--- src/rtl/eth_tx_framer.sv ---
// eth_tx_framer: buffers one host payload, then emits preamble, SFD, MACs, length, payload and additive checksum
module eth_tx_framer #(
  parameter logic [47:0] DEST_MAC = 48'h00_0a_95_9d_68_16,
  parameter logic [47:0] SRC_MAC = 48'h00_00_00_00_00_01,
  parameter int DEPTH = 64,
  parameter int IFG = 12
) (
  input logic clk,
  input logic rst,
  input logic [7:0] in_data,
  input logic in_vld,
  input logic in_last,
  output logic in_ready,
  output logic [7:0] data,
  output logic start,
  output logic busy,
  output logic err
);
  localparam int AW = $clog2(DEPTH);
  localparam logic [15:0] GAP_END = 16'(IFG - 1);
  typedef enum logic [3:0] {LOAD, PRE, SFD, DST, SRC, LEN, PL, FCS, GAP} state_t;
  state_t state, ns;
  logic [7:0] mem [DEPTH];
  logic [AW:0] cnt;
  logic [15:0] n, idx, ni;
  logic [7:0] sum, nd;
  logic acc, drop, go;
  assign acc = in_vld && in_ready;
  assign drop = cnt[AW];
  assign go = acc && in_last && !drop;
  always_comb begin
    ns = state;
    case (state)
      LOAD: ns = go ? PRE : LOAD;
      PRE: ns = idx == 16'd6 ? SFD : PRE;
      SFD: ns = DST;
      DST: ns = idx == 16'd5 ? SRC : DST;
      SRC: ns = idx == 16'd5 ? LEN : SRC;
      LEN: ns = idx == 16'd1 ? PL : LEN;
      PL: ns = idx == n - 16'd1 ? FCS : PL;
      FCS: ns = idx == 16'd3 ? (IFG == 0 ? LOAD : GAP) : FCS;
      GAP: ns = idx == GAP_END ? LOAD : GAP;
      default: ns = LOAD;
    endcase
    ni = (ns == state && state != LOAD) ? idx + 16'd1 : 16'd0;
    case (ns)
      PRE: nd = 8'h55;
      SFD: nd = 8'hd5;
      DST: nd = DEST_MAC[{ni[2:0], 3'b000} +: 8];
      SRC: nd = SRC_MAC[{ni[2:0], 3'b000} +: 8];
      LEN: nd = ni[0] ? n[15:8] : n[7:0];
      PL: nd = mem[ni[AW-1:0]];
      FCS: nd = ~sum + 8'd1;
      default: nd = 8'h00;
    endcase
  end
  always_ff @(posedge clk)
    if (acc && !drop) mem[cnt[AW-1:0]] <= in_data;
  always_ff @(posedge clk or posedge rst)
    if (rst) begin
      state <= LOAD;
      idx <= '0;
      cnt <= '0;
      n <= '0;
      sum <= '0;
      data <= '0;
      start <= 1'b0;
      busy <= 1'b0;
      err <= 1'b0;
      in_ready <= 1'b0;
    end else begin
      state <= ns;
      idx <= ni;
      data <= nd;
      start <= go;
      busy <= ns != LOAD;
      in_ready <= ns == LOAD;
      err <= acc && in_last && drop;
      sum <= state == LOAD ? 8'd0 : (ns inside {DST, SRC, LEN, PL}) ? sum + nd : sum;
      if (go) n <= 16'(cnt) + 16'd1;
      if (acc && in_last) cnt <= '0;
      else if (acc && !drop) cnt <= cnt + (AW+1)'(1);
    end
endmodule

--- config.mk ---
export PLATFORM = ihp-sg13g2
export DESIGN_NAME = eth_tx_framer
export DESIGN_NICKNAME = d
export VERILOG_FILES = /design/src/rtl/eth_tx_framer.sv
export SDC_FILE = /design/constraint.sdc
export NUM_CORES = 1
export LEC_CHECK = 0
export ABC_AREA = 0
export ABC_CLOCK_PERIOD_IN_PS = 4100
export BUFFER_PORTS_ARGS = -buffer_cell sg13g2_buf_2
export CORE_ASPECT_RATIO = 0.7
export CORE_UTILIZATION = 64
export CTS_BUF_LIST = sg13g2_buf_2
export DETAILED_ROUTE_END_ITERATION = 12
export HOLD_SLACK_MARGIN = 0.03
export PLACE_DENSITY = 0.82
export REMOVE_ABC_BUFFERS = 1
export SKIP_CTS_REPAIR_TIMING = 1
export SYNTH_ARGS = -nofsm -noshare
export SYNTH_HDL_FRONTEND = slang
export SYNTH_SLANG_ARGS = --single-unit
--- constraint.sdc ---
create_clock -name clk -period 4.1 [get_ports clk]
set_input_delay 0.82 -clock clk [delete_from_list [all_inputs] [get_ports clk]]
set_output_delay 0.82 -clock clk [all_outputs]
set_load 0.05 [all_outputs]
==> qor.csv, run 1 <==
stage,metric,value,unit
cts,sink_count,567,
run_status,status,finished with violations,
placed_design,dp_hpwl,107000,µm
global_routing,grt_use_total,16.7,%
power,max-vdd-ir-drop,3.03,mV
timing,worst_max_slew_pin_slew,0.919,ns
global_routing,maximum_number_of_pins_on_one_net_before_global_route_repair,17,
route,drt-total-wl,139000,µm
run_status,violations,fanout limit,
synth,synth_cell_type_count,38,
placed_design,portBuffers,23,
setup_path,timing.critical_path.cells,"or4_1, nor4_2, buf_1, a21oi_1, a221oi_1, a21o_2, nand4_1, buf_2, inv_4, buf_4, buf_2, a21oi_1, a221oi_1, nand3b_1, nand3_1, nand3_1, nand4_1, buf_4, o21ai_1, a21oi_2, o21ai_1, a21oi_1, nor3_2, mux2_1",
setup_path,cp_data_arrival_time,4.58,ns
run,drv.max_cap_violation_count,0,
global_routing,grt_pass1_wl,197000,µm
worst_hold_path,hold_class,reg2reg,
setup_path,crit_fanout,7,
cells_and_area,layout.cells.most_common,sg13g2_mux2_1,
power,fin_total_pwr,9.87,mW
cts,htreeDepth,5,
floorplanning,rows,63,
setup_path,cp.required,4.65,ns
floorplanning,die_width,380,µm
timing,period_needed,4.03,ns
floorplanning,standard_cell_core_area,82000,µm²
cts,cts_max_path_buffers,4,
placed_design,dpl-instance-area,56800,µm²
cells_and_area,final_util,71.9,%
cells_and_area,postLayoutCellArea,59000,µm²
timing,final-setup-viol-count,0,
route,route.antenna.remaining_nets,0,
timing,clock.fmax,248,MHz
cts,cts-buffers-inserted,172,
route,detailedRoute.firstPassIterationCount,6,
synth,synth_warnings,1,
global_routing,antenna_found_initial,1,
power,power.density_cell_area,167,nW/µm²
setup_path,timing.critical_path.slowest_stage_cell,sg13g2_a221oi_1,
timing,relSlewSlack,63.3,%
cts,cts.reportedPaths.clkPinSlew,0.07,ns
setup_path,critPathMostFrequentCell,sg13g2_a21oi_1,
cts,tritoncts,built,
cts,worst_skew_pair.late_latency,0.67,ns
route,route.detailed.wl_per_inst,39.2,µm
cells_and_area,insertedDiodeCount,0,
floorplanning,die_area,105000,µm²
timing,timing.final.hold_violations,0,
placed_design,globalplace.congestion,0.677,
synth,synth_seq_area_share,52.2,%
setup_path,critPathKind,reg2reg,
timing,fin_hold_ws,0.317,ns
floorplanning,die_h,276,µm
floorplanning,ioPinCount,24,
cells_and_area,finalNonFillerCells,3531,
cells_and_area,layout.nets,3492,
placed_design,placed_cells,3279,
synth,post_syn_area,53200,µm²
cells_and_area,layout_common_cells,"577 x sg13g2_mux2_1, 566 x sg13g2_dfrbpq_1, 512 x sg13g2_tiehi, 317 x sg13g2_buf_1, 243 x sg13g2_buf_2",
power,leakage,1750,nW
timing,final_min_period_over_clock_period,98.4,%
global_routing,grt-ovfl-total,0,
synth,syn_avg_cell_area,19.6,µm²
setup_path,startpoint_type,flip-flop,
cells_and_area,syn_to_final_growth,10.9,%
global_routing,grt_pass1_vias,24000,
timing,drv_slew,0,
setup_path,worst_setup_end_kind,flip-flop,
timing,fin_skew,0.0628,ns
synth,post_synth_inst_count,2719,
floorplanning,num_tap_cells,0,
cts,root_buffer,sg13g2_buf_2,
route,vias_per_cell,6.91,
synth,synth_seq_cells,567,
route,num_vias,24400,
cells_and_area,post_route_cells_drive_above_1_share,8.33,%
timing,number_of_max_fanout_violations_in_the_final_report,1,
setup_path,cp_slowest_stage_delay,0.31,ns
route,detail_route.iter0.violations,2309,
floorplanning,initial_utilization,64.9,%
route,residual_drc_count,0,
-- stage by stage --
step | TNS, ns | worst slack [ns]
2_1_floorplan | -35.78 | -2.69
3_3_place_gp | -0.0422 | -0.0422
3_5_place_dp | -0.246 | -0.179
4_1_cts | 0 | 0.0179
5_1_grt | -0.0986 | -0.0614
6_report | 0 | 0.0675
-- critical path: cells and delay by family (launching register included) --
family                 cells  cell delay (ns)
DFF                        1             0.24
buffers and inverters      6             0.74
and+or+nand+nor            8             1.42
muxes                      1             0.17
AOI/OAI and AO/OA          9             1.35
-- path summary, 6_finish.rpt --
kind / startpoint / end / slack, ns / cells after the start
hold reg to reg: mem[1][5] / mem[1][5] / 0.32 / 2
max in group asynchronous: rst / n[2] / 2.96 / 4
hold / removal: mem[1][5] / mem[1][5] / 0.32 / 2
setup / recovery: idx[6] / sum[7] / 0.07 / 24
min in group asynchronous: rst / n[5] / 0.49 / 2
setup reg to reg: idx[6] / sum[7] / 0.07 / 24
-- layer usage --
metal	GRT usage [%]	routed length, µm	part of all wire [%]	vias up
Metal5	1.57	4760	3.4	-
Metal1	-	-	-	11000
Metal4	1.70	13200	9.6	291
Metal2	35.6	57000	41	11300
Metal3	28.6	63500	46	1764
-- cells in the mapped netlist --
cell / count / area [µm²]
sg13g2_and4_1: 7 / 102
sg13g2_and3_1: 8 / 102
sg13g2_a21oi_2: 2 / 29.0
sg13g2_nand3_1: 82 / 744
sg13g2_nor2_2: 1 / 10.9
sg13g2_inv_1: 83 / 452
sg13g2_xnor2_1: 23 / 334
sg13g2_xor2_1: 12 / 174
sg13g2_buf_4: 37 / 537
sg13g2_inv_4: 5 / 54.4
sg13g2_and2_1: 45 / 408
sg13g2_nor3_1: 48 / 435
sg13g2_buf_8: 14 / 330
sg13g2_nand2_1: 189 / 1370
sg13g2_mux4_1: 14 / 533
sg13g2_nand2b_1: 48 / 435
sg13g2_buf_16: 1 / 45.4
sg13g2_nor2_1: 143 / 1040
sg13g2_nor4_1: 33 / 359
sg13g2_nand4_1: 31 / 337
sg13g2_dfrbpq_1: 567 / 27800
sg13g2_buf_1: 225 / 1630
sg13g2_tiehi: 1 / 7.26
sg13g2_a221oi_1: 53 / 769
sg13g2_or2_1: 14 / 127
sg13g2_nand2_2: 3 / 32.7
sg13g2_nor4_2: 7 / 152
sg13g2_mux2_1: 577 / 10500
sg13g2_buf_2: 39 / 354
sg13g2_o21ai_1: 164 / 1490
sg13g2_nor2b_1: 20 / 181
sg13g2_a21o_1: 21 / 267
sg13g2_nor3_2: 5 / 81.6
sg13g2_or3_1: 4 / 50.8
sg13g2_or4_1: 11 / 160
sg13g2_a22oi_1: 60 / 651
sg13g2_nand3b_1: 10 / 127
sg13g2_a21oi_1: 112 / 1020
-- registers in the layout, indices dropped and copies added (netlist names) --
signal / flops
in_ready: 1
mem: 512
sum: 8
start: 1
idx: 16
busy: 1
data: 8
err: 1
n: 8
state: 4
cnt: 7
-- logic make-up (layout without fill, tap and decap cells) --
group / Yosys count / count (layout) / share of synthesized area, %
and+or+nand+nor: 709 / 709 / 11.8
muxes: 591 / 591 / 20.7
DFF: 567 / 567 / 52.2
AOI/OAI and AO/OA: 412 / 412 / 7.94
buffers and inverters: 404 / 705 / 6.40
xor gates and xnor gates: 35 / 35 / 0.955
other: 1 / 512 / 0.0136
-- final cells by class --
type / instances / area [µm²]
clock buffer: 177 / 1610
clock inverter: 48 / 287
fill: 3546 / 23000
inverter: 88 / 506
multi-input combinational: 1747 / 22000
sequential: 567 / 27800
tie: 512 / 3720
timing repair buffer: 392 / 3040
-- report_power, final --
| part | total (mW) | switching, mW | internal, mW |
|---|---|---|---|
| clock | 2.34 | 1.44 | 0.896 |
| sequential | 7.37 | 0 | 7.37 |
| combinational | 0.152 | 0.135 | 0.0162 |
Note: power is estimated with default switching activity, not from simulation.
==> run 2, diff against run 1 <==
--- a/config.mk
+++ b/config.mk
@@ -5,15 +5,15 @@
 export SDC_FILE = /design/constraint.sdc
 export NUM_CORES = 1
 export LEC_CHECK = 0
-export ABC_AREA = 0
+export ABC_AREA = 1
 export ABC_CLOCK_PERIOD_IN_PS = 4100
 export BUFFER_PORTS_ARGS = -buffer_cell sg13g2_buf_2
 export CORE_ASPECT_RATIO = 0.7
-export CORE_UTILIZATION = 64
+export CORE_UTILIZATION = 63
 export CTS_BUF_LIST = sg13g2_buf_2
 export DETAILED_ROUTE_END_ITERATION = 12
 export HOLD_SLACK_MARGIN = 0.03
-export PLACE_DENSITY = 0.82
+export PLACE_DENSITY = 0.81
 export REMOVE_ABC_BUFFERS = 1
 export SKIP_CTS_REPAIR_TIMING = 1
 export SYNTH_ARGS = -nofsm -noshare
==> run 2 against run 1 <==
Effect of this change:
- the flow still finishes with violations (fanout limit)
- sequential power about the same
- core utilization decreased by 1.6 points
- clock power is essentially flat
- non-clock buffer count grew 72
- register-to-register slack improved by 0.25 ns
- routed wire length down 16%
- synthesized cell count up 23%
- clock-buffer cell count is the same
- die area up 0.25%
- cell count grew 19%
- global-route usage down 2.6 points
- synthesized area down 1.3%
- largest cell class unchanged
- largest power group unchanged
- highest routed layer unchanged
==> qor.csv, run 2 <==
stage,metric,value,unit,change
timing,fin_skew,0.0498,ns,was 0.0628 ns
timing,drv_slew,0,,unchanged
power,max-vdd-ir-drop,4.63,mV,was 3.03 mV
timing,relSlewSlack,65.6,%,was 63.3%
global_routing,maximum_number_of_pins_on_one_net_before_global_route_repair,17,,unchanged
route,detail_route.iter0.violations,2147,,was 2309
run_status,status,finished with violations,,unchanged
route,route.detailed.wl_per_inst,27.8,µm,was 39.2 µm
floorplanning,standard_cell_core_area,82100,µm²,was 82000 µm²
cells_and_area,post_route_cells_drive_above_1_share,8.02,%,was 8.33%
global_routing,grt_pass1_wl,176000,µm,was 197000 µm
cells_and_area,layout_common_cells,"742 x sg13g2_nand2_1, 730 x sg13g2_o21ai_1, 567 x sg13g2_dfrbpq_1, 512 x sg13g2_tiehi, 368 x sg13g2_buf_1",,"was 577 x sg13g2_mux2_1, 566 x sg13g2_dfrbpq_1, 512 x sg13g2_tiehi, 317 x sg13g2_buf_1, 243 x sg13g2_buf_2"
cells_and_area,insertedDiodeCount,0,,unchanged
placed_design,dp_hpwl,90100,µm,was 107000 µm
synth,netlist_top_cells_area,"sg13g2_dfrbpq_1 53%, sg13g2_o21ai_1 13%, sg13g2_nand2_1 10%",,"was sg13g2_dfrbpq_1 52%, sg13g2_mux2_1 20%, sg13g2_buf_1 3.1%"
global_routing,use_metal2,32.3,%,was 35.6%
cells_and_area,largest_register_ffs,512,,unchanged
timing,clock.fmax,264,MHz,was 248 MHz
worst_hold_path,hold_class,reg2reg,,unchanged
power,combPwrFrac,1.7,%,was 1.5%
floorplanning,rows,63,,unchanged
timing,worst_max_slew_pin_slew,0.862,ns,was 0.919 ns
floorplanning,initial_utilization,64.0,%,was 64.9%
synth,synth.largest_area_cell,sg13g2_dfrbpq_1,,unchanged
cts,htreeDepth,5,,unchanged
cts,worst_skew_pair.late_latency,0.64,ns,was 0.67 ns
floorplanning,ioPinCount,24,,unchanged
timing,timing.final.hold_violations,0,,unchanged
global_routing,globalRoute.busiestLayer,Metal2,,unchanged
synth,post_synth_inst_count,3342,,was 2719
cts,cts-buffers-inserted,173,,was 172
cells_and_area,layout.cells.most_common,sg13g2_nand2_1,,was sg13g2_mux2_1
power,seq_power_share,74.9,%,was 74.7%
power,power.density_cell_area,171,nW/µm²,was 167 nW/µm²
run,drv.max_cap_violation_count,0,,unchanged
cts,root_buffer,sg13g2_buf_2,,unchanged
cells_and_area,syn_to_final_growth,10.0,%,was 10.9%
power,fin_total_pwr,9.88,mW,was 9.87 mW
timing,final_min_period_over_clock_period,92.3,%,was 98.4%
power,clockPowerShare,23.4,%,was 23.7%
floorplanning,num_tap_cells,0,,unchanged
run_status,violations,fanout limit,,unchanged
route,residual_drc_count,0,,unchanged
cells_and_area,final_util,70.4,%,was 71.9%
power,power_switching_share,15.9,%,was 16.0%
cts,sink_count,567,,unchanged
synth,syn_avg_cell_area,15.7,µm²,was 19.6 µm²
synth,synth_cell_type_count,34,,was 38
synth,synth_warnings,1,,unchanged
timing,period_needed,3.79,ns,was 4.03 ns
route,drt-total-wl,117000,µm,was 139000 µm
synth,synth_commonest_cells,"742 x sg13g2_nand2_1, 730 x sg13g2_o21ai_1, 567 x sg13g2_dfrbpq_1",,"was 577 x sg13g2_mux2_1, 567 x sg13g2_dfrbpq_1, 225 x sg13g2_buf_1"
setup_path,cp_slowest_stage_delay,0.23,ns,was 0.31 ns
cts,cts_max_path_buffers,4,,unchanged
global_routing,grt_use_total,14.1,%,was 16.7%
route,route.antenna.remaining_nets,0,,unchanged
timing,number_of_max_fanout_violations_in_the_final_report,1,,unchanged
power,intPower,8.31,mW,was 8.29 mW
setup_path,cp.required,4.58,ns,was 4.65 ns
synth,yosysTopAreaCellShare,52.9,%,was 52.2%
synth,synth_seq_cells,567,,unchanged
global_routing,grt_pass1_vias,25000,,was 24.0k
synth,synth-main-ff-cell,sg13g2_dfrbpq_1,,unchanged
setup_path,cp_data_arrival_time,4.27,ns,was 4.58 ns
setup_path,crit_fanout,7,,unchanged
route,detailedRoute.firstPassIterationCount,5,,was 6
power,net_switching_component_of_the_power,1.58,mW,about the same
global_routing,groute.layer.metal4.usage,0.598,%,was 1.70%
synth,post_syn_area,52500,µm²,was 53200 µm²
setup_path,timing.reg2reg.setup_slack,0.31,ns,was 0.07 ns
setup_path,worst_setup_end_kind,flip-flop,,unchanged
power,leakage,1780,nW,was 1750 nW
timing,final-setup-viol-count,0,,unchanged
setup_path,startpoint_type,flip-flop,,unchanged
route,vias_per_cell,6.13,,was 6.91
global_routing,grtUsagemetal3,24.2,%,was 28.6%
setup_path,critical_path.n_buffers_inverters,4,,was 6
global_routing,antenna_found_initial,1,,unchanged
cts,cts.reportedPaths.clkPinSlew,0.06,ns,was 0.07 ns
floorplanning,die_area,105000,µm²,about the same
cts,tritoncts,built,,unchanged
setup_path,worst_path_dominant_cell_family,simple AND/OR/NAND/NOR gates,,unchanged
synth,synthMostInstantiatedCell,sg13g2_nand2_1,,was sg13g2_mux2_1
cells_and_area,layout.nets,4177,,was 3492
setup_path,critPathMostFrequentCell,sg13g2_nand2_2,,was sg13g2_a21oi_1
route,num_vias,25800,,was 24.4k
global_routing,grt-ovfl-total,0,,unchanged
synth,synth_seq_area_share,52.9,%,was 52.2%
placed_design,globalplace.congestion,0.532,,was 0.677
placed_design,portBuffers,23,,unchanged
floorplanning,die_width,380,µm,about the same
floorplanning,die_h,277,µm,was 276 µm
setup_path,critPathKind,reg2reg,,unchanged
setup_path,timing.critical_path.slowest_stage_cell,sg13g2_dfrbpq_1,,was sg13g2_a221oi_1
-- run 2: cell types whose count changed in the layout (fill, tap and decap cells not counted), moves of 74 or more --
cell / previous run / this run
sg13g2_nand2b_1: 48 / 122
sg13g2_o21ai_1: 164 / 730
sg13g2_nand3_1: 82 / 193
sg13g2_inv_1: 119 / 223
sg13g2_mux2_1: 577 / 2
sg13g2_nand2_1: 187 / 742
-- run 2: cells by family (layout without fill, tap and decap cells) --
family / count (synthesis) / count (layout) / synth area share, %
compound gates: 944 / 944 / 16.8
simple gates: 1291 / 1291 / 19.7
mux: 2 / 2 / 0.0691
other cells: 1 / 512 / 0.0138
xor+xnor: 16 / 16 / 0.442
buf+inv: 521 / 880 / 10.1
flops: 567 / 567 / 52.9
-- run 2: worst paths after layout --
path | from | depth (start not counted) | end
max | idx[5] | 38 | sum[7]
min | mem[20][1] | 2 | mem[20][1]
max reg2reg | idx[5] | 38 | sum[7]
min reg2reg | mem[20][1] | 2 | mem[20][1]
max in group asynchronous | rst | 4 | data[1]
min in group asynchronous | rst | 2 | err
-- run 2: final cells by class --
cell class | count | area, µm²
Sequential cell | 567 | 27800
Fill cell | 3881 | 24300
Multi-Input combinational cell | 2253 | 19400
Timing Repair Buffer | 464 | 3880
Tie cell | 512 | 3720
Clock buffer | 177 | 1610
Inverter | 194 | 1080
Clock inverter | 45 | 259
-- run 2: per-stage QoR --
stage	worst slack, ns	TNS (ns)	cells	hold slack (ns)	area [µm²]
2_1_floorplan	-5.57	-80.04	3526	0.266	52000
3_3_place_gp	0.00487	0	3981	0.276	55800
3_5_place_dp	-0.0501	-0.0596	3981	0.279	55800
4_1_cts	0.358	0	4203	0.296	57700
5_1_grt	-0.0219	-0.0219	4212	0.310	57700
6_report	0.314	0	4212	0.294	57700
-- run 2: metal layers --
| layer | vias up | wire, µm |
|---|---|---|
| Metal1 | 12600 | - |
| Metal2 | 12000 | 53900 |
| Metal3 | 1236 | 54300 |
| Metal4 | 36 | 8270 |
| Metal5 | - | 392 |
-- run 2: power groups by stage --
stage	registers (mW)	logic (mW)	clock network, mW
floorplan	7.53	0.0917	0
global placement	7.53	0.157	0
detailed placement	7.53	0.157	0
CTS	7.40	0.158	2.25
global route	7.38	0.192	2.51
finish	7.40	0.172	2.31
-- run 2: worst min-delay path, delay by kind of cell (launching register included) --
family             cells  cell delay, ns
DFF                    1            0.19
and+or+nand+nor        1            0.04
AOI/OAI and AO/OA      1            0.04
==> run 3, diff against run 2 <==
--- a/config.mk
+++ b/config.mk
@@ -8,9 +8,8 @@
 export ABC_AREA = 1
 export ABC_CLOCK_PERIOD_IN_PS = 4100
 export BUFFER_PORTS_ARGS = -buffer_cell sg13g2_buf_2
-export CORE_ASPECT_RATIO = 0.7
 export CORE_UTILIZATION = 63
-export CTS_BUF_LIST = sg13g2_buf_2
+export CTS_BUF_LIST = sg13g2_buf_4 sg13g2_buf_8
 export DETAILED_ROUTE_END_ITERATION = 12
 export HOLD_SLACK_MARGIN = 0.03
 export PLACE_DENSITY = 0.81
==> run 3 against run 2 <==
Effect of this change:
- die area is 0.31% lower
- core utilization is 0.70 points higher
- register-to-register slack worse by 0.098 ns
- via count is 0.62% lower
- critical path depth is 7 lower
- non-clock buffer count is 14 lower
- clock power is 37% higher
- sequential share of layout area is 0.23 points lower
- critical path type unchanged
- maximum frequency is 2.5% lower
- first-iteration DRC count is 3.9% lower
- the run still ends with fanout limit unresolved
- final area is 0.48% higher
- clock skew is 0.035 ns lower
==> qor.csv, run 3 (synthesis results as in run 2) <==
stage,metric,value,unit,change
run_status,status,finished with violations,,unchanged
run_status,violations,fanout limit,,unchanged
global_routing,grt_pass1_vias,24600,,was 25.0k
route,drt-total-wl,114000,µm,was 117000 µm
route,residual_drc_count,0,,unchanged
setup_path,worst_setup_end_kind,flip-flop,,unchanged
floorplanning,rows,75,,was 63
floorplanning,ioPinCount,24,,unchanged
global_routing,grt_pass1_wl,173000,µm,was 176000 µm
worst_hold_path,hp-start,mem[0][2],,was mem[20][1]
placed_design,portBuffers,23,,unchanged
cells_and_area,postLayoutCellArea,58000,µm²,was 57700 µm²
setup_path,crit_fanout,8,,was 7
setup_path,ff_to_ff_start,idx[5],,unchanged
cells_and_area,insertedDiodeCount,0,,unchanged
cts,cts_max_path_buffers,3,,was 4
floorplanning,standard_cell_core_area,81600,µm²,was 82100 µm²
timing,fin_hold_ws,0.288,ns,was 0.294 ns
cells_and_area,post_route_cells_drive_above_1_share,6.06,%,was 8.02%
timing,period_needed,3.88,ns,was 3.79 ns
cells_and_area,final_util,71.1,%,was 70.4%
cells_and_area,layout.cells.most_common,sg13g2_nand2_1,,unchanged
global_routing,grt-ovfl-total,0,,unchanged
route,detail_route.iter0.violations,2063,,was 2147
cts,htreeDepth,4,,was 5
timing,timing.final.hold_violations,0,,unchanged
floorplanning,die_area,105000,µm²,about the same
global_routing,grt_use_total,14.0,%,was 14.1%
cts,root_buffer,sg13g2_buf_8,,was sg13g2_buf_2
timing,number_of_max_fanout_violations_in_the_final_report,1,,unchanged
cells_and_area,n_fill_cell,3851,,was 3881
timing,final_min_period_over_clock_period,94.7,%,was 92.3%
worst_hold_path,holdPathEnd,mem[0][2],,was mem[20][1]
timing,clock.fmax,257,MHz,was 264 MHz
route,detailedRoute.firstPassIterationCount,5,,unchanged
timing,final-setup-viol-count,0,,unchanged
run,drv.max_cap_violation_count,0,,unchanged
floorplanning,die_h,324,µm,was 277 µm
cells_and_area,layout_common_cells,"741 x sg13g2_nand2_1, 730 x sg13g2_o21ai_1, 567 x sg13g2_dfrbpq_1, 512 x sg13g2_tiehi, 360 x sg13g2_buf_1",,"was 742 x sg13g2_nand2_1, 730 x sg13g2_o21ai_1, 567 x sg13g2_dfrbpq_1, 512 x sg13g2_tiehi, 368 x sg13g2_buf_1"
power,fin_total_pwr,10.8,mW,was 9.88 mW
floorplanning,die_width,324,µm,was 380 µm
setup_path,cp.required,4.34,ns,was 4.58 ns
worst_hold_path,number_of_instances_on_the_worst_hold_path,2,,unchanged
power,power.density_cell_area,186,nW/µm²,was 171 nW/µm²
setup_path,cp_data_arrival_time,4.12,ns,was 4.27 ns
placed_design,dp_hpwl,87600,µm,was 90100 µm
global_routing,antenna_found_initial,0,,was 1
route,vias_per_cell,6.30,,was 6.13
route,route.detailed.wl_per_inst,28.0,µm,was 27.8 µm
cells_and_area,layout.nets,4078,,was 4177
setup_path,timing.critical_path.slowest_stage_cell,sg13g2_dfrbpq_1,,unchanged
power,leakage,1760,nW,was 1780 nW
timing,drv_slew,0,,unchanged
cts,cts.reportedPaths.clkPinSlew,0.03,ns,was 0.06 ns
placed_design,dpl-instance-area,55600,µm²,was 55800 µm²
setup_path,regToRegEndpoint,sum[7],,unchanged
timing,fin_skew,0.0148,ns,was 0.0498 ns
setup_path,critPathKind,reg2reg,,unchanged
global_routing,maximum_number_of_pins_on_one_net_before_global_route_repair,17,,unchanged
cts,cts-buffers-inserted,88,,was 173
cells_and_area,largest_register_ffs,512,,unchanged
timing,worst_max_slew_pin_slew,0.910,ns,was 0.862 ns
cells_and_area,syn_to_final_growth,10.5,%,was 10.0%
placed_design,globalplace.congestion,0.520,,was 0.532
setup_path,cp_slowest_stage_delay,0.24,ns,was 0.23 ns
power,max-vdd-ir-drop,3.62,mV,was 4.63 mV
setup_path,timing.reg2reg.setup_slack,0.22,ns,was 0.31 ns
cts,tritoncts,built,,unchanged
route,num_vias,25700,,was 25.8k
worst_hold_path,hold_class,reg2reg,,unchanged
floorplanning,initial_utilization,64.3,%,was 64.0%
cts,sink_count,567,,unchanged
setup_path,startpoint_type,flip-flop,,unchanged
setup_path,reg2regPathDepth,31,,was 38
setup_path,critPathMostFrequentCell,sg13g2_nand2_2,,unchanged
timing,relSlewSlack,63.7,%,was 65.6%
route,route.antenna.remaining_nets,0,,unchanged
cts,worst_skew_pair.late_latency,0.36,ns,was 0.64 ns
floorplanning,num_tap_cells,0,,unchanged
-- run 3: report_power, final --
group / internal [mW] / switching [mW]
registers: 7.45 / 0.00255
logic: 0.0177 / 0.153
clock network: 1.74 / 1.42
-- run 3: stage by stage --
stage	setup WS (ns)	cells	setup TNS, ns
CTS	0.241	4067	0
floorplan	-5.57	3526	-80.04
global placement	0.105	3969	0
finish	0.216	4074	0
detailed placement	0.0228	3969	0
global route	-0.0198	4074	-0.0221
-- run 3: worst max-delay path: cells and delay by family (launching register included) --
kind | cells | cell delay (ns)
buffers and inverters | 5 | 0.70
and+or+nand+nor | 20 | 1.94
xor gates and xnor gates | 1 | 0.18
AOI/OAI and AO/OA | 5 | 0.67
DFF | 1 | 0.24
-- run 3: worst max path at each step --
stage | to | from | cells past startpoint
5_1_grt | sum[7] | idx[5] | 31
6_report | sum[7] | idx[5] | 31
2_1_floorplan | sum[7] | in_last | 37
3_5_place_dp | sum[7] | in_last | 34
3_3_place_gp | sum[7] | in_last | 34
4_1_cts | sum[7] | idx[5] | 35
-- run 3: area by class of cell --
cell class / count / area, µm² / area share, %
Clock buffer: 97 / 2290 / 3.94
Sequential cell: 567 / 27800 / 47.9
Timing Repair Buffer: 450 / 3710 / 6.40
Inverter: 194 / 1080 / 1.86
Tie cell: 512 / 3720 / 6.40
Multi-Input combinational cell: 2253 / 19400 / 33.5
Clock inverter: 1 / 5.44 / 0.00938
-- run 3: per-layer routing --
metal / global-route usage (%) / up-vias / routed length, µm
Metal5: 0.0926 / - / 438
Metal4: 0.933 / 33 / 8600
Metal3: 22.2 / 1257 / 49600
Metal2: 34.0 / 12000 / 55300
Metal1: - / 12400 / -
